--- src/rtl/alu_op_issue_if.sv ---
// Bundles the command, ALU-side and result signals of the ALU command front-end.
// slave is the issue unit's view and master is the surrounding environment's view.
interface alu_op_issue_if #(
  parameter int WIDTH = 16,
  parameter int DEPTH = 4
);
  localparam int CW = $clog2(DEPTH) + 1;

  logic             CMD_VALID;
  logic             CMD_READY;
  logic [WIDTH-1:0] CMD_A;
  logic [WIDTH-1:0] CMD_B;
  logic [3:0]       CMD_FUN;
  logic [WIDTH-1:0] ALU_A;
  logic [WIDTH-1:0] ALU_B;
  logic [3:0]       ALU_FUN;
  logic             ALU_GO;
  logic [WIDTH-1:0] ALU_OUT;
  logic             RES_VALID;
  logic             RES_READY;
  logic [WIDTH-1:0] RES_DATA;
  logic [1:0]       RES_CLASS;
  logic [CW-1:0]    FIFO_COUNT;

  modport slave (
    input  CMD_VALID, CMD_A, CMD_B, CMD_FUN, ALU_OUT, RES_READY,
    output CMD_READY, ALU_A, ALU_B, ALU_FUN, ALU_GO,
    output RES_VALID, RES_DATA, RES_CLASS, FIFO_COUNT
  );

  modport master (
    output CMD_VALID, CMD_A, CMD_B, CMD_FUN, ALU_OUT, RES_READY,
    input  CMD_READY, ALU_A, ALU_B, ALU_FUN, ALU_GO,
    input  RES_VALID, RES_DATA, RES_CLASS, FIFO_COUNT
  );
endinterface

--- src/rtl/alu_op_issue.sv ---
// Command FIFO plus a one-at-a-time issue FSM in front of the ALU.
// Each result is captured and then held until the downstream stage takes it.
module alu_op_issue #(
  parameter int WIDTH   = 16,
  parameter int DEPTH   = 4,
  parameter int ALU_LAT = 1
) (
  input  logic           CLK,
  input  logic           RST,
  alu_op_issue_if.slave  bus,
  output logic [1:0]     dbg_state_o
);
  typedef enum logic [1:0] {S_IDLE, S_ISSUE, S_WAIT, S_HOLD} state_e;

  localparam int AW = $clog2(DEPTH);
  localparam int CW = AW + 1;
  localparam int EW = 2 * WIDTH + 4;
  localparam int LW = (ALU_LAT > 1) ? $clog2(ALU_LAT) : 1;

  logic [EW-1:0]    mem_q [DEPTH];
  logic [AW-1:0]    wr_ptr_q, rd_ptr_q;
  logic [CW-1:0]    count_q;
  state_e           state_q, state_d;
  logic [LW-1:0]    wait_q, wait_d;
  logic [WIDTH-1:0] alu_a_q, alu_b_q, res_data_q;
  logic [3:0]       alu_fun_q;
  logic [1:0]       res_class_q;
  logic             alu_go_q, res_valid_q;

  logic             cmd_ready, push, load, capture, release_res;
  logic [EW-1:0]    head;

  // Handshakes: a command moves on CMD_VALID && CMD_READY; a result moves on
  // RES_VALID && RES_READY, and RES_VALID with its data stays put until then.
  assign cmd_ready = (count_q != CW'(DEPTH));
  assign push      = bus.CMD_VALID && cmd_ready;
  assign head      = mem_q[rd_ptr_q];

  always_comb begin
    state_d     = state_q;
    wait_d      = wait_q;
    load        = 1'b0;
    capture     = 1'b0;
    release_res = 1'b0;
    unique case (state_q)
      S_IDLE: begin
        if (count_q != '0) begin
          load    = 1'b1;
          state_d = S_ISSUE;
        end
      end
      S_ISSUE: begin
        wait_d  = LW'(ALU_LAT - 1);
        state_d = S_WAIT;
      end
      S_WAIT: begin
        if (wait_q == '0) begin
          capture = 1'b1;
          state_d = S_HOLD;
        end else begin
          wait_d = wait_q - LW'(1);
        end
      end
      S_HOLD: begin
        if (bus.RES_READY) begin
          release_res = 1'b1;
          // Chain straight into the next issue so there is no idle bubble.
          if (count_q != '0) begin
            load    = 1'b1;
            state_d = S_ISSUE;
          end else begin
            state_d = S_IDLE;
          end
        end
      end
      default: state_d = S_IDLE;
    endcase
  end

  always_ff @(posedge CLK) begin
    if (push) mem_q[wr_ptr_q] <= {bus.CMD_A, bus.CMD_B, bus.CMD_FUN};
  end

  always_ff @(posedge CLK) begin
    if (RST) begin
      wr_ptr_q    <= '0;
      rd_ptr_q    <= '0;
      count_q     <= '0;
      state_q     <= S_IDLE;
      wait_q      <= '0;
      alu_a_q     <= '0;
      alu_b_q     <= '0;
      alu_fun_q   <= '0;
      alu_go_q    <= 1'b0;
      res_valid_q <= 1'b0;
      res_data_q  <= '0;
      res_class_q <= '0;
    end else begin
      state_q  <= state_d;
      wait_q   <= wait_d;
      alu_go_q <= load;
      if (push) wr_ptr_q <= wr_ptr_q + AW'(1);
      if (load) rd_ptr_q <= rd_ptr_q + AW'(1);
      unique case ({push, load})
        2'b10:   count_q <= count_q + CW'(1);
        2'b01:   count_q <= count_q - CW'(1);
        default: count_q <= count_q;
      endcase
      if (load) begin
        alu_a_q   <= head[EW-1 -: WIDTH];
        alu_b_q   <= head[WIDTH+3 -: WIDTH];
        alu_fun_q <= head[3:0];
      end
      if (capture) begin
        res_valid_q <= 1'b1;
        res_data_q  <= bus.ALU_OUT;
        res_class_q <= alu_fun_q[3:2];
      end else if (release_res) begin
        res_valid_q <= 1'b0;
      end
    end
  end

  assign bus.CMD_READY  = cmd_ready;
  assign bus.ALU_A      = alu_a_q;
  assign bus.ALU_B      = alu_b_q;
  assign bus.ALU_FUN    = alu_fun_q;
  assign bus.ALU_GO     = alu_go_q;
  assign bus.RES_VALID  = res_valid_q;
  assign bus.RES_DATA   = res_data_q;
  assign bus.RES_CLASS  = res_class_q;
  assign bus.FIFO_COUNT = count_q;
  assign dbg_state_o    = state_q;
endmodule

--- src/flat_wrapper.sv ---
// flat-port wrapper written by rule: the top's interface ports become plain ports
module alu_op_issue_flat 
#(
  parameter int WIDTH   = 16,
  parameter int DEPTH   = 4,
  parameter int ALU_LAT = 1
)
  (CLK, RST, dbg_state_o, bus_CMD_VALID, bus_CMD_A, bus_CMD_B, bus_CMD_FUN, bus_ALU_OUT, bus_RES_READY, bus_CMD_READY, bus_ALU_A, bus_ALU_B, bus_ALU_FUN, bus_ALU_GO, bus_RES_VALID, bus_RES_DATA, bus_RES_CLASS, bus_FIFO_COUNT);
  alu_op_issue_if #(.WIDTH(WIDTH), .DEPTH(DEPTH)) bus_i ();
  input  logic CLK;
  input  logic RST;
  output logic [1:0] dbg_state_o;
  input wire logic [$bits(bus_i.CMD_VALID)-1:0] bus_CMD_VALID;
  input wire logic [$bits(bus_i.CMD_A)-1:0] bus_CMD_A;
  input wire logic [$bits(bus_i.CMD_B)-1:0] bus_CMD_B;
  input wire logic [$bits(bus_i.CMD_FUN)-1:0] bus_CMD_FUN;
  input wire logic [$bits(bus_i.ALU_OUT)-1:0] bus_ALU_OUT;
  input wire logic [$bits(bus_i.RES_READY)-1:0] bus_RES_READY;
  output wire logic [$bits(bus_i.CMD_READY)-1:0] bus_CMD_READY;
  output wire logic [$bits(bus_i.ALU_A)-1:0] bus_ALU_A;
  output wire logic [$bits(bus_i.ALU_B)-1:0] bus_ALU_B;
  output wire logic [$bits(bus_i.ALU_FUN)-1:0] bus_ALU_FUN;
  output wire logic [$bits(bus_i.ALU_GO)-1:0] bus_ALU_GO;
  output wire logic [$bits(bus_i.RES_VALID)-1:0] bus_RES_VALID;
  output wire logic [$bits(bus_i.RES_DATA)-1:0] bus_RES_DATA;
  output wire logic [$bits(bus_i.RES_CLASS)-1:0] bus_RES_CLASS;
  output wire logic [$bits(bus_i.FIFO_COUNT)-1:0] bus_FIFO_COUNT;
  assign bus_i.CMD_VALID = bus_CMD_VALID;
  assign bus_i.CMD_A = bus_CMD_A;
  assign bus_i.CMD_B = bus_CMD_B;
  assign bus_i.CMD_FUN = bus_CMD_FUN;
  assign bus_i.ALU_OUT = bus_ALU_OUT;
  assign bus_i.RES_READY = bus_RES_READY;
  assign bus_CMD_READY = bus_i.CMD_READY;
  assign bus_ALU_A = bus_i.ALU_A;
  assign bus_ALU_B = bus_i.ALU_B;
  assign bus_ALU_FUN = bus_i.ALU_FUN;
  assign bus_ALU_GO = bus_i.ALU_GO;
  assign bus_RES_VALID = bus_i.RES_VALID;
  assign bus_RES_DATA = bus_i.RES_DATA;
  assign bus_RES_CLASS = bus_i.RES_CLASS;
  assign bus_FIFO_COUNT = bus_i.FIFO_COUNT;
  alu_op_issue #(.WIDTH(WIDTH), .DEPTH(DEPTH), .ALU_LAT(ALU_LAT)) u_core (.CLK(CLK), .RST(RST), .bus(bus_i), .dbg_state_o(dbg_state_o));
endmodule
--- config.mk ---
export PLATFORM = ihp-sg13g2
export DESIGN_NAME = alu_op_issue_flat
export DESIGN_NICKNAME = d
export VERILOG_FILES = /design/src/rtl/alu_op_issue_if.sv /design/src/rtl/alu_op_issue.sv /design/src/flat_wrapper.sv
export SDC_FILE = /design/constraint.sdc
export NUM_CORES = 1
export LEC_CHECK = 0
export BUFFER_PORTS_ARGS = -buffer_cell sg13g2_buf_2
export CORE_ASPECT_RATIO = 1.4
export CORE_UTILIZATION = 45
export DETAILED_ROUTE_END_ITERATION = 6
export PLACE_DENSITY = 0.66
export SYNTH_ARGS = -nofsm -noshare
export SYNTH_HDL_FRONTEND = slang
export SYNTH_SLANG_ARGS = --single-unit
--- constraint.sdc ---
create_clock -name CLK -period 1.1 [get_ports CLK]
set_clock_uncertainty 0.05 [all_clocks]
set_input_delay 0.055 -clock CLK [delete_from_list [all_inputs] [get_ports CLK]]
set_output_delay 0.055 -clock CLK [all_outputs]
set_load 0.1 [all_outputs]
==> Word level (Yosys, flattened, before mapping) <==
Memory sizes are Yosys's and may differ from the RTL's. A register that Yosys moved wholly into a read port is not among the register bits.
Cells that the tools add are included.
{ "totals": {"ramBits": 144, "inputBits": 56, "register_bits": 30, "elab_cells": 50, "memories": 1} }
{ "classes": {"eq_ne": 9, "addsub": 5, "reduce_logical": 7, "muxes": 19} }
{ "mem_list": {"columns": ["name", "depth", "word_bits", "read_ports", "rd_clocked_by_memory_dff", "write_ports", "line_no", "source"], "rows": [
  ["u_core.mem_q", 4, 36, 1, 1, 1, "alu_op_issue.sv:20", "logic [EW-1:0] mem_q [DEPTH];"]
]} }
{ "ops": {"columns": ["operator", "n"], "rows": [
  ["$mux W1", 12],
  ["$pmux W2 S4", 1],
  ["$eq A2 B2 Y1 const B", 3],
  ["$mux W2", 3],
  ["$pmux W3 S2", 1],
  ["$reduce_bool A2 Y1", 3],
  ["$add A2 B1 Y2 const B", 2],
  ["$eq A2 B1 Y1 const B", 2],
  ["$ne A2 B2 Y1 const B", 2],
  ["$pmux W1 S2", 2],
  ["$add A3 B1 Y3 const B", 1],
  ["$ne A3 B3 Y1 const B", 1],
  ["$reduce_and A3 Y1", 1],
  ["$reduce_bool A3 Y1", 1],
  ["$sub A3 B1 Y3 const B", 1],
  ["$logic_not A2 Y1", 1],
  ["$ne A2 B1 Y1 const B", 1],
  ["$logic_and A1 B1 Y1", 1],
  ["$sub A1 B1 Y1 const B", 1]
]} }

==> Longest topological paths before layout <==
Gate-level depths: netlist of run 1.
{ "depth": {"depth_word": 6, "mapped_depth": 8} }

==> Worst setup path after synthesis of run 1 <==
OpenSTA, ideal clock, no wires.
{ "synth_path": {"path_kind": "register to register", "start": "register u_core.count_q[0], in the netlist u_core.bus.FIFO_COUNT[0]", "end": "memory u_core.mem_q[0][10] (netlist name)", "t_required_ns": 0.928, "path_slack_ns": -0.369, "setup_time_ns": 0.122, "t_arrival_ns": 1.297, "stages_incl_launch_ff": 8, "path_cell_list": "dfrbpq_1 buf_16 nor2_2 a21o_1 nor3_2 buf_8 buf_8 mux2_1"} }
{ "synth_between": {"elab_chain_cells": 4} }
{ "synth_rtl": {"columns": ["element", "line_no", "source"], "rows": [
  ["start: declaration", "alu_op_issue.sv:22", "logic [CW-1:0] count_q;"],
  ["start signal: assignment", "alu_op_issue.sv:105", "2'b10: count_q <= count_q + CW'(1);"],
  ["start signal: assignment", "alu_op_issue.sv:106", "2'b01: count_q <= count_q - CW'(1);"],
  ["start signal: assignment", "alu_op_issue.sv:107", "default: count_q <= count_q;"],
  ["$ne A3 B3 Y1", "alu_op_issue.sv:35", "assign cmd_ready = (count_q != CW'(DEPTH));"],
  ["$logic_and A1 B1 Y1", "alu_op_issue.sv:36", "assign push = bus.CMD_VALID && cmd_ready;"],
  ["$mux W1", "alu_op_issue.sv:81", "if (push) mem_q[wr_ptr_q] <= {bus.CMD_A, bus.CMD_B, bus.CMD_FUN};"],
  ["$mux W1 (implied by the code)", "alu_op_issue.sv:81", null],
  ["end: declaration", "alu_op_issue.sv:20", null]
]} }
No other way between the ends.

==> Final worst setup path of run 1 <==
{ "layout_path": {"start": "register u_core.count_q[0], in the netlist u_core.bus.FIFO_COUNT[0]", "end": "memory u_core.mem_q[2][22] (netlist name)"} }
The elaborated chain is that of the path after synthesis.

==> results.md, run 1 <==
- Status: finished clean
- Clk sinks: roughly 210
- Grt ovf: 0
- Top-count cell post-synth: dfrbpq_1
- Top-Level Pins: between 100 and 150
- Max-slew violations: 0
- Pins over their fanout limit: 0
- Fin nets: 1187
- Mean Syn Cell Area: 25.8 sq um
- Post-Place Setup Slack: 0.00534 ns
- Vias: around 5900
- CP arrival: 1.20 ns
- Setup violations, final: 0
- Relative slew slack: 91.0%
- Wire length per cell: 25.6 um
- TritonCTS clock tree: built
- Antenna cells: 0
- Non-Filler Instances: 1132
- First-iteration detailed-routing DRC count: 154
- Total routed wirelength: 29.0 mm
- Share of layout cells above drive strength 1: around 24%
- CP required: 1.22 ns
- H-tree depth: 2
- Tapcells: 0
- Crit-path max cell delay: 0.20 ns
- First drt pass iteration count: 4
- Die area: 53400 sq um
- Post-Place Cells: a little over 1000
- Root buf cell: buf_8
- Sequential cell area fraction in the yosys report: 59.5%
- Main synth FF type: dfrbpq_1
- First-pass GRT wire length: 45.0 mm
- CP Class: register to register
- Area Growth Syn to Fin: 32.1%
- Total negative setup slack: 0 ns
- Yosys reg bits: about 210
- Mapped Area: 17200 sq um
- Ranking of synthesized cells by area: dfrbpq_1 (59%), mux2_1 (15%), mux4_1 (8.0%), nand2_1 (4.7%), a21oi_1 (3.2%)
- Ys Warns: 1
- Initial antenna violation count: 0
- Routed Antenna Nets: 0
- CP cell instances: nor2_2 > a21oi_2 > nand3_1 > buf_4 > buf_16 > mux2_1
- Via density: between 5 and 6
- Final Power: 24.1 mW
- Leak: 1090 nW
- Total of max-cap violations: 0
- Worst Slack Setup Final: 0.0164 ns
- Most common library cells after synthesis: dfrbpq_1 (209), mux2_1 (139), nand2_1 (111)
- Pwr Density: 1060 nW/um^2
- GP Congestion: 0.479
- Vias in the first global route: 6530
- Clk buf depth: 3
- Row Count: 60
- Starting density of the core: a little under half
- Die width: 200 um
- Largest area contributor in the netlist: dfrbpq_1
- Mapped Cells: 666
- Clock slew at reported path FFs: 0.03 ns
- Synth unique cells: 35
- Setup crit end kind: register
- Max VDD drop: ~16000 uV
- Core area: 37300 sq um
- DRC violations left: 0
- Gr usage total: approximately 7.1%
- Nature of the critical path startpoint: register
- Worst-Margin Slew: 0.226 ns
- Num CTS Buffers: 32
- DP HPWL: roughly 21 mm
- Top-area cell type share of the netlist area: 59.5%
- Slowest library cell on the worst path: dfrbpq_2
- Largest net degree at the start of global routing: 9
- IO buf count: around 120
- Period utilisation layout: a little over nine tenths
- Die Ht: 266 um
- RSZ-0062 raised after global routing: yes
- Period minus WS final: between 1 and 1.5 ns
- Worst-Skew Late Latency: 0.30 ns
- Worst min-delay path class: input pin to register
- Max Clock Freq: 0.923 GHz
- Endpoints failing hold: 0
- CP Max Fanout: 8
registers in the layout, summed over array words and instances (netlist names):
register	count
u_core.wr_ptr_q	2
u_core.dbg_state_o	2
u_core.bus.RES_VALID	1
u_core.bus.ALU_FUN	4
u_core.bus.ALU_GO	1
u_core.bus.ALU_B	16
u_core.rd_ptr_q	2
u_core.bus.RES_CLASS	2
u_core.bus.FIFO_COUNT	3
u_core.mem_q	144
u_core.bus.ALU_A	16
u_core.bus.RES_DATA	16
repair_timing:
item	CTS	global route
setup endpoints to repair	3	107
hold buffers	54	0
setup buffers	0	16
hold endpoints to repair	165	0
gates resized for setup	2	17
pin swaps	0	5
final cells by class:
class | count | area, sq um
Clock inverter | 1 | 5.44
Tie cell | 209 | 1520
Inverter | 7 | 50.8
Fill cell | 1845 | 14600
Sequential cell | 209 | 10200
Timing Repair Buffer | 273 | 3450
Multi-Input combinational cell | 399 | 6030
Clock buffer | 34 | 1430
worst paths after layout:
kind                                 start                       end  slack, ns  depth (start not counted)
hold / removal               bus_CMD_VALID  u_core.bus.FIFO_COUNT[0]       0.05                          4
setup / recovery  u_core.bus.FIFO_COUNT[0]       u_core.mem_q[2][22]       0.02                          6
setup reg to reg  u_core.bus.FIFO_COUNT[0]       u_core.mem_q[2][22]       0.02                          6
hold reg to reg        u_core.bus.ALU_B[1]       u_core.bus.ALU_B[1]       0.24                          2
placed cells by master, fill, tap and decap left out, types with 2 or more instances in the layout:
master,synthesis,final
mux4_1,36,36
buf_16,10,34
dfrbpq_2,0,5
a21o_1,3,3
a21oi_2,2,5
dlygate4sd3_1,0,54
o21ai_1,6,6
nand3b_1,2,2
nand2_1,111,70
xnor2_1,2,2
mux2_1,139,139
nand2_2,0,41
mux2_2,7,7
dfrbpq_1,209,204
tiehi,1,209
buf_1,12,44
nor3_2,2,2
nor2_2,1,2
buf_2,8,131
a21oi_1,60,57
buf_8,16,34
and4_1,2,2
nor2_1,11,10
buf_4,4,10
nand3_1,4,4
inv_1,6,7
worst max-delay path, delay by kind of cell (launching register included):
family          cells  cell delay [ns]
flops               1             0.20
buf+inv             2             0.24
compound gates      1             0.11
simple gates        2             0.22
mux                 1             0.14
kinds of logic (layout without fill, tap and decap cells):
| logic type | count (synthesis) | after routing | synth area share, % |
|---|---|---|---|
| and+or+nand+nor | 142 | 142 | 6.46 |
| xor gates and xnor gates | 2 | 2 | 0.169 |
| DFF | 209 | 209 | 59.5 |
| buffers and inverters | 57 | 315 | 6.39 |
| muxes | 182 | 182 | 23.4 |
| AOI/OAI and AO/OA | 73 | 73 | 4.02 |
| other | 1 | 209 | 0.0422 |
per-layer routing:
metal   vias to the layer above  routed length [um]  track usage (%)
Metal1                     3287                   -                -
Metal2                     2570               16000             17.4
Metal5                        -                   0                0
Metal4                        0                  88                0
Metal3                       31               12900             11.6
power breakdown:
part | switching [mW] | internal (mW)
registers | 0.645 | 12.8
clock network | 2.17 | 4.14
logic | 2.15 | 2.25
per-stage QoR:
step	area (sq um)	hold WS [ns]	util, %
2_1_floorplan	19000	0.111	-
3_3_place_gp	20100	0.174	53.8
3_5_place_dp	20100	0.179	53.8
4_1_cts	22400	0.0250	60.0
5_1_grt	22700	0.0414	60.9
6_report	22700	0.0453	60.9
Power figures use the tool's default switching activity.
==> run 2, diff against run 1 <==
--- a/config.mk
+++ b/config.mk
@@ -9,6 +9,7 @@
 export CORE_ASPECT_RATIO = 1.4
 export CORE_UTILIZATION = 45
 export DETAILED_ROUTE_END_ITERATION = 6
+export GPL_TIMING_DRIVEN = 0
 export PLACE_DENSITY = 0.66
 export SYNTH_ARGS = -nofsm -noshare
 export SYNTH_HDL_FRONTEND = slang
==> run 2 against run 1 <==
Flip-flop and latch count unchanged. Clock power about the same. The flow now finishes with violations (setup timing). Worst setup slack got worse by 0.067 ns. Fmax decreased by 5.8%. Critical path type unchanged. Global-route usage increased by 0.85 points. Count of clock-buffer cells in the layout unchanged. Largest cell class unchanged. Hold slack got worse by 0.028 ns. Die area unchanged. Combinational power increased by 25%. Via count increased by 5.6%.
==> results.md, run 2 (synthesized netlist as in run 1, its figures left out) <==
- Non-Filler Instances: 1173 (was 1132)
- Max-slew violations: 0 (unchanged)
- Worst Slack Setup Final: -0.0503 ns (was 0.0164 ns)
- FF-to-FF setup slack: -0.05 ns (was 0.02 ns)
- Fin nets: 1228 (was 1187)
- Hold-critical path depth: 3 (was 4)
- Vias: 6217 (was 5888)
- Hold Path End: u_core.rd_ptr_q[1] (was u_core.bus.FIFO_COUNT[0])
- Starting density of the core: 46.1% (unchanged)
- Die Ht: 266 um (unchanged)
- Endpoints failing hold: 0 (unchanged)
- Bufs and invs on worst path: 4 (was 2)
- Share of layout cells above drive strength 1: 32.4% (was 24.0%)
- Root buf cell: buf_8 (unchanged)
- Worst path top cell family by delay: buffers and inverters (unchanged)
- Pwr Density: 1000 nW/um^2 (was 1060 nW/um^2)
- DRC violations left: 0 (unchanged)
- CP required: 1.22 ns (about the same)
- Period utilisation layout: 105% (was 98.5%)
- Largest net degree at the start of global routing: 9 (unchanged)
- Total routed wirelength: 32.4 mm (was 29.0 mm)
- Row Count: 60 (unchanged)
- Routed Antenna Nets: 0 (unchanged)
- Crit-path max cell delay: 0.22 ns (was 0.20 ns)
- Post-Place Setup Slack: -0.928 ns (was 0.00534 ns)
- Num CTS Buffers: 32 (unchanged)
- Grt ovf: 0 (unchanged)
- Antenna cells: 0 (unchanged)
- Worst setup path startpoint: u_core.bus.FIFO_COUNT[1] (was u_core.bus.FIFO_COUNT[0])
- Leak: 1020 nW (was 1090 nW)
- Finished Core Util: 67.4% (was 60.9%)
- Gr usage total: 7.99% (was 7.14%)
- CP arrival: 1.27 ns (was 1.20 ns)
- Worst min-delay path class: input pin to register (unchanged)
- Initial antenna violation count: 0 (unchanged)
- Nature of the critical path startpoint: register (unchanged)
- Max VDD drop: 10500 uV (was 15900 uV)
- Clk sinks: 209 (unchanged)
- RSZ-0062 raised after global routing: yes (unchanged)
- Cells on worst reg2reg path: 8 (was 6)
- First-pass GRT wire length: 49.6 mm (was 45.0 mm)
- Hold path start: RST (was bus_CMD_VALID)
- Largest Register: u_core.mem_q (unchanged)
- Clock power share: 25.0% (was 26.2%)
- Switching share of power: 20.9% (was 20.6%)
- DP HPWL: 23.2 mm (was 21.4 mm)
- Violations in the final reports: setup timing
- Vias in the first global route: 6801 (was 6530)
- Area Growth Syn to Fin: 46.2% (was 32.1%)
- Total of max-cap violations: 0 (unchanged)
- Post-Place Cells: 1034 (was 1027)
- Worst-Margin Slew: 0.345 ns (was 0.226 ns)
- Pins over their fanout limit: 0 (unchanged)
- Relative slew slack: 86.3% (was 91.0%)
- Max Clock Freq: 0.869 GHz (was 0.923 GHz)
- TritonCTS clock tree: built (unchanged)
- CP cell instances: nor2_2 > a21o_1 > nor3_2 > buf_8 > buf_16 > buf_16 > buf_16 > mux2_1 (was nor2_2 > a21oi_2 > nand3_1 > buf_4 > buf_16 > mux2_1)
- Die area: 53400 sq um (unchanged)
- Combinational share of power: 21.8% (was 18.2%)
- Die width: 200 um (unchanged)
- CP Class: register to register (unchanged)
- Clk buf depth: 3 (unchanged)
- Setup violations, final: 95 (was 0)
- First drt pass iteration count: 4 (unchanged)
- Period minus WS final: 1.15 ns (was 1.08 ns)
- H-tree depth: 2 (unchanged)
- FF-to-FF End: u_core.mem_q[0][28] (was u_core.mem_q[2][22])
- Top-Level Pins: 118 (unchanged)
- Slowest library cell on the worst path: dfrbpq_2 (unchanged)
- Via density: 5.30 (was 5.20)
- IO buf count: 116 (was 117)
- Core area: 37300 sq um (unchanged)
- First-iteration detailed-routing DRC count: 170 (was 154)
- CP Max Fanout: 8 (unchanged)
- Most common cell after layout, fill and taps aside: tiehi (unchanged)
- Setup crit end kind: register (unchanged)
- GP Congestion: 0.472 (was 0.479)
- Tapcells: 0 (unchanged)
- Pint: 19.9 mW (was 19.1 mW)
- Flop pwr share: 53.2% (was 55.6%)
- Net Sw Power: 5.27 mW (was 4.96 mW)
- Most frequent cells in the layout: tiehi (209), dfrbpq_1 (204), mux2_1 (139), buf_2 (128), buf_16 (83) (was tiehi (209), dfrbpq_1 (204), mux2_1 (139), buf_2 (131), nand2_1 (70))
- Wire length per cell: 27.6 um (was 25.6 um)
- Largest register FFs: 144 (unchanged)
- Cell mode on critical path: buf_16
- Worst-Skew Late Latency: 0.30 ns (about the same)
- Worst r2r src: u_core.bus.FIFO_COUNT[1] (was u_core.bus.FIFO_COUNT[0])
- Status: finished with violations (was finished clean)
- Clock slew at reported path FFs: 0.03 ns (about the same)
run 2: cell types whose count changed in the layout (fill, tap and decap cells not counted), sizes merged:
| cell | previous run | this run |
|---|---|---|
| buf | 253 | 295 |
| dlygate4sd3 | 54 | 53 |
run 2: worst reg2reg max path, stage delays in order, from the launching register on:
cell	delay, ns
dfrbpq_2	0.22
nor2_2	0.06
a21o_1	0.14
nor3_2	0.10
buf_8	0.11
buf_16	0.07
buf_16	0.07
buf_16	0.07
mux2_1	0.16
run 2: stage by stage:
stage	power (mW)	hold WS, ns	TNS (ns)	instance area, sq um
3_3_place_gp	17.7	0.179	-2.10	20000
4_1_cts	25.1	-0.0859	-10.39	24800
6_report	25.2	0.0173	-3.08	25200
5_1_grt	26.0	0.0119	-11.16	25200
2_1_floorplan	16.8	0.111	-22.64	19000
3_5_place_dp	17.9	0.184	-109.89	20300
run 2: final cells by class:
type                            instances  area [sq um]
Buffer                                 42          1090
Clock buffer                           34          1430
Fill cell                            1589         12200
Sequential cell                       209         10200
Inverter                                7          54.4
Multi-Input combinational cell        399          6320
Timing Repair Buffer                  272          4480
Clock inverter                          1          5.44
Tie cell                              209          1520
run 2: power groups by stage:
| stage | Clock [mW] | Combinational (mW) | Sequential (mW) |
|---|---|---|---|
| after detailed placement | 0 | 4.37 | 13.5 |
| final | 6.29 | 5.49 | 13.4 |
| after global placement | 0 | 4.21 | 13.5 |
| after CTS | 6.37 | 5.33 | 13.4 |
| after global routing | 6.65 | 5.82 | 13.6 |
| after floorplan | 0 | 2.61 | 14.2 |
run 2: worst max-delay path by stage:
stage / endpoint / slack (ns) / depth (start not counted)
floorplan: u_core.mem_q[0][10] / -0.16 / 7
global placement: u_core.bus.ALU_B[3] / -0.10 / 5
detailed placement: u_core.bus.ALU_B[9] / -0.93 / 10
CTS: u_core.mem_q[0][15] / -0.11 / 9
global route: u_core.mem_q[0][32] / -0.12 / 8
finish: u_core.mem_q[0][28] / -0.05 / 8
run 2: per-layer routing:
layer,wire length (um),share of wire (%),global-route usage [%],vias up
Metal2,18400,57,20.1,2793
Metal5,7,0.022,0,-
Metal3,13700,42,12.4,32
Metal1,-,-,-,3390
Metal4,325,1.0,0,2
run 2: repair_timing:
action	CTS	global route
pin swaps	30	20
hold endpoints to repair	162	4
resized for setup	195	62
setup buffers	46	16
hold buffers	52	1
endpoints found under the setup margin	190	194
==> run 3, diff against run 2 <==
--- a/config.mk
+++ b/config.mk
@@ -11,6 +11,7 @@
 export DETAILED_ROUTE_END_ITERATION = 6
 export GPL_TIMING_DRIVEN = 0
 export PLACE_DENSITY = 0.66
+export SETUP_SLACK_MARGIN = 0.15
 export SYNTH_ARGS = -nofsm -noshare
 export SYNTH_HDL_FRONTEND = slang
 export SYNTH_SLANG_ARGS = --single-unit
==> constraint.sdc (replaced) <==
create_clock -name CLK -period 1.1 [get_ports CLK]
set_clock_uncertainty 0.05 [all_clocks]
set_input_delay 0.11 -clock CLK [delete_from_list [all_inputs] [get_ports CLK]]
set_output_delay 0.11 -clock CLK [all_outputs]
set_load 0.1 [all_outputs]
==> run 3 against run 2 <==
The flow still finishes with violations (setup timing). Wire length grew 5.5%. Combinational power grew 9.1%. Cell area grew 4.0%. Sequential power is essentially flat. Non-clock buffer count grew 8. Power grew 2.2%. Utilization grew 2.7 points. Via count grew 1.5%. Die area is the same. First-iteration DRC count grew 42%. Clock power grew 0.8%. Cell count grew 0.68%.
==> results.md, run 3 (synthesized netlist as in run 1, its figures left out) <==
- Area Growth Syn to Fin: 52.0% (was 46.2%)
- Top-Level Pins: 118 (unchanged)
- Starting density of the core: 46.1% (unchanged)
- Pint: 20.3 mW (was 19.9 mW)
- Net Sw Power: 5.43 mW (was 5.27 mW)
- Clk buf depth: 3 (unchanged)
- Worst Slack Setup Final: -0.218 ns (was -0.0503 ns)
- Fin nets: 1236 (was 1228)
- Num CTS Buffers: 32 (unchanged)
- Core area: 37300 sq um (unchanged)
- Total routed wirelength: 34.2 mm (was 32.4 mm)
- Leak: 989 nW (was 1020 nW)
- Row Count: 60 (unchanged)
- Vias in the first global route: 6919 (was 6801)
- Die Ht: 266 um (unchanged)
- Hold-critical path depth: 3 (unchanged)
- Via density: 5.34 (was 5.30)
- Most frequent cells in the layout: tiehi (209), dfrbpq_1 (204), mux2_1 (139), buf_2 (119), buf_16 (98) (was tiehi (209), dfrbpq_1 (204), mux2_1 (139), buf_2 (128), buf_16 (83))
- Combinational share of power: 23.3% (was 21.8%)
- DRC violations left: 0 (unchanged)
- Total of max-cap violations: 0 (unchanged)
- Pins over their fanout limit: 0 (unchanged)
- Share of layout cells above drive strength 1: 36.8% (was 32.4%)
- Root buf cell: buf_8 (unchanged)
- Worst-Margin Slew: 0.325 ns (was 0.345 ns)
- First-iteration detailed-routing DRC count: 241 (was 170)
- RSZ-0062 raised after global routing: yes (unchanged)
- Setup violations, final: 185 (was 95)
- Period minus WS final: 1.32 ns (was 1.15 ns)
- Most common cell after layout, fill and taps aside: tiehi (unchanged)
- Post-Place Setup Slack: -0.898 ns (was -0.928 ns)
- Initial antenna violation count: 0 (unchanged)
- Largest register FFs: 144 (unchanged)
- TritonCTS clock tree: built (unchanged)
- Nature of the critical path startpoint: register (unchanged)
- Status: finished with violations (unchanged)
- Setup crit end kind: register (unchanged)
- IO buf count: 116 (unchanged)
- Antenna cells: 0 (unchanged)
- Pwr Density: 984 nW/um^2 (was 1000 nW/um^2)
- Cell mode on critical path: buf_16 (unchanged)
- Largest Register: u_core.mem_q (unchanged)
- Worst-Skew Late Latency: 0.30 ns (about the same)
- DP HPWL: 23.4 mm (was 23.2 mm)
- Largest net degree at the start of global routing: 9 (unchanged)
- Switching share of power: 21.1% (was 20.9%)
- Worst setup path startpoint: u_core.bus.FIFO_COUNT[2] (was u_core.bus.FIFO_COUNT[1])
- First drt pass iteration count: 4 (unchanged)
- Non-Filler Instances: 1181 (was 1173)
- CP Max Fanout: 8 (unchanged)
- Max-slew violations: 0 (unchanged)
- First-pass GRT wire length: 50.9 mm (was 49.6 mm)
- Final Power: 25.7 mW (was 25.2 mW)
- Hold path start: bus_RES_READY (was RST)
- Endpoints failing hold: 0 (unchanged)
- Violations in the final reports: setup timing (unchanged)
- H-tree depth: 2 (unchanged)
- Worst min-delay path class: input pin to register (unchanged)
- Gr usage total: 8.21% (was 7.99%)
- Relative slew slack: 87.1% (was 86.3%)
- CP required: 1.23 ns (was 1.22 ns)
- CP cell instances: buf_8 > buf_16 > a21oi_2 > nand3b_1 > buf_8 > buf_16 > buf_16 > buf_16 > mux2_1 (was nor2_2 > a21o_1 > nor3_2 > buf_8 > buf_16 > buf_16 > buf_16 > mux2_1)
- Post-Place Cells: 1034 (unchanged)
- GP Congestion: 0.480 (was 0.472)
- Clock slew at reported path FFs: 0.03 ns (about the same)
- CP Class: register to register (unchanged)
- Vias: 6308 (was 6217)
- Flop pwr share: 52.1% (was 53.2%)
- Period utilisation layout: 120% (was 105%)
- Clock power share: 24.6% (was 25.0%)
- Finished Core Util: 70.0% (was 67.4%)
- Grt ovf: 0 (unchanged)
- Crit-path max cell delay: 0.19 ns (was 0.22 ns)
- Cells on worst reg2reg path: 9 (was 8)
- Wire length per cell: 29.0 um (was 27.6 um)
- Max VDD drop: 8120 uV (was 10500 uV)
- CP arrival: 1.45 ns (was 1.27 ns)
- Routed Antenna Nets: 0 (unchanged)
- Clk sinks: 209 (unchanged)
- Die area: 53400 sq um (unchanged)
- Max Clock Freq: 0.759 GHz (was 0.869 GHz)
- Slowest library cell on the worst path: dfrbpq_2 (unchanged)
- Die width: 200 um (unchanged)
- Tapcells: 0 (unchanged)
- Worst r2r src: u_core.bus.FIFO_COUNT[2] (was u_core.bus.FIFO_COUNT[1])
run 3: cell count changes in the layout (fill, tap and decap cells not counted), sizes merged:
cell and change:
dlygate4sd3 -1, buf +9
run 3: layout make-up:
cell class	count	area, sq um
fillers	1507	11200
flip-flops and latches	209	10200
multi-input cells	399	6460
repair buffers	272	5030
tie cells	209	1520
clock buffers	34	1430
plain buffers	50	1390
inverters	7	68.9
clock inverters	1	5.44
run 3: path summary, 6_finish.rpt:
| check | end | slack, ns |
|---|---|---|
| setup / recovery | u_core.mem_q[1][25] | -0.22 |
| hold / removal | u_core.dbg_state_o[0] | 0.04 |
| setup reg to reg | u_core.mem_q[1][25] | -0.22 |
| hold reg to reg | u_core.bus.ALU_A[10] | 0.24 |
run 3: timing repair:
item	in CTS	in global routing
hold endpoints to repair	160	4
gates resized for setup	252	78
setup buffers	38	22
pin swaps	32	41
setup endpoints to repair	205	204
cloned	0	0
hold buffers	51	1
run 3: metal layers:
layer / global-route usage, % / wire (um)
Metal2: 20.9 / 19700
Metal3: 12.6 / 14200
Metal4: 0 / 303
Metal5: 0 / 0
run 3: stage by stage:
| step | instance area, sq um | hold slack [ns] | setup TNS, ns |
|---|---|---|---|
| 6_report | 26200 | 0.0392 | -26.51 |
| 5_1_grt | 26200 | 0.0239 | -37.73 |
| 4_1_cts | 25300 | -0.0357 | -14.47 |
| 3_5_place_dp | 20500 | 0.233 | -109.94 |
| 3_3_place_gp | 20200 | 0.230 | -2.99 |
| 2_1_floorplan | 19100 | 0.166 | -22.56 |
run 3: critical path, delay by kind of cell (launching register included):
family / cells / cell delay (ns)
compound gates: 1 / 0.11
buf+inv: 6 / 0.53
flops: 1 / 0.19
mux: 1 / 0.13
simple gates: 1 / 0.19
run 3: power groups by stage:
stage                     Sequential (mW)  Combinational (mW)  Clock [mW]
after floorplan                      14.2                2.68           0
after global placement               13.5                4.27           0
after detailed placement             13.5                4.43           0
after CTS                            13.4                5.60        6.40
after global routing                 13.5                6.31        6.65
final                                13.4                5.99        6.34
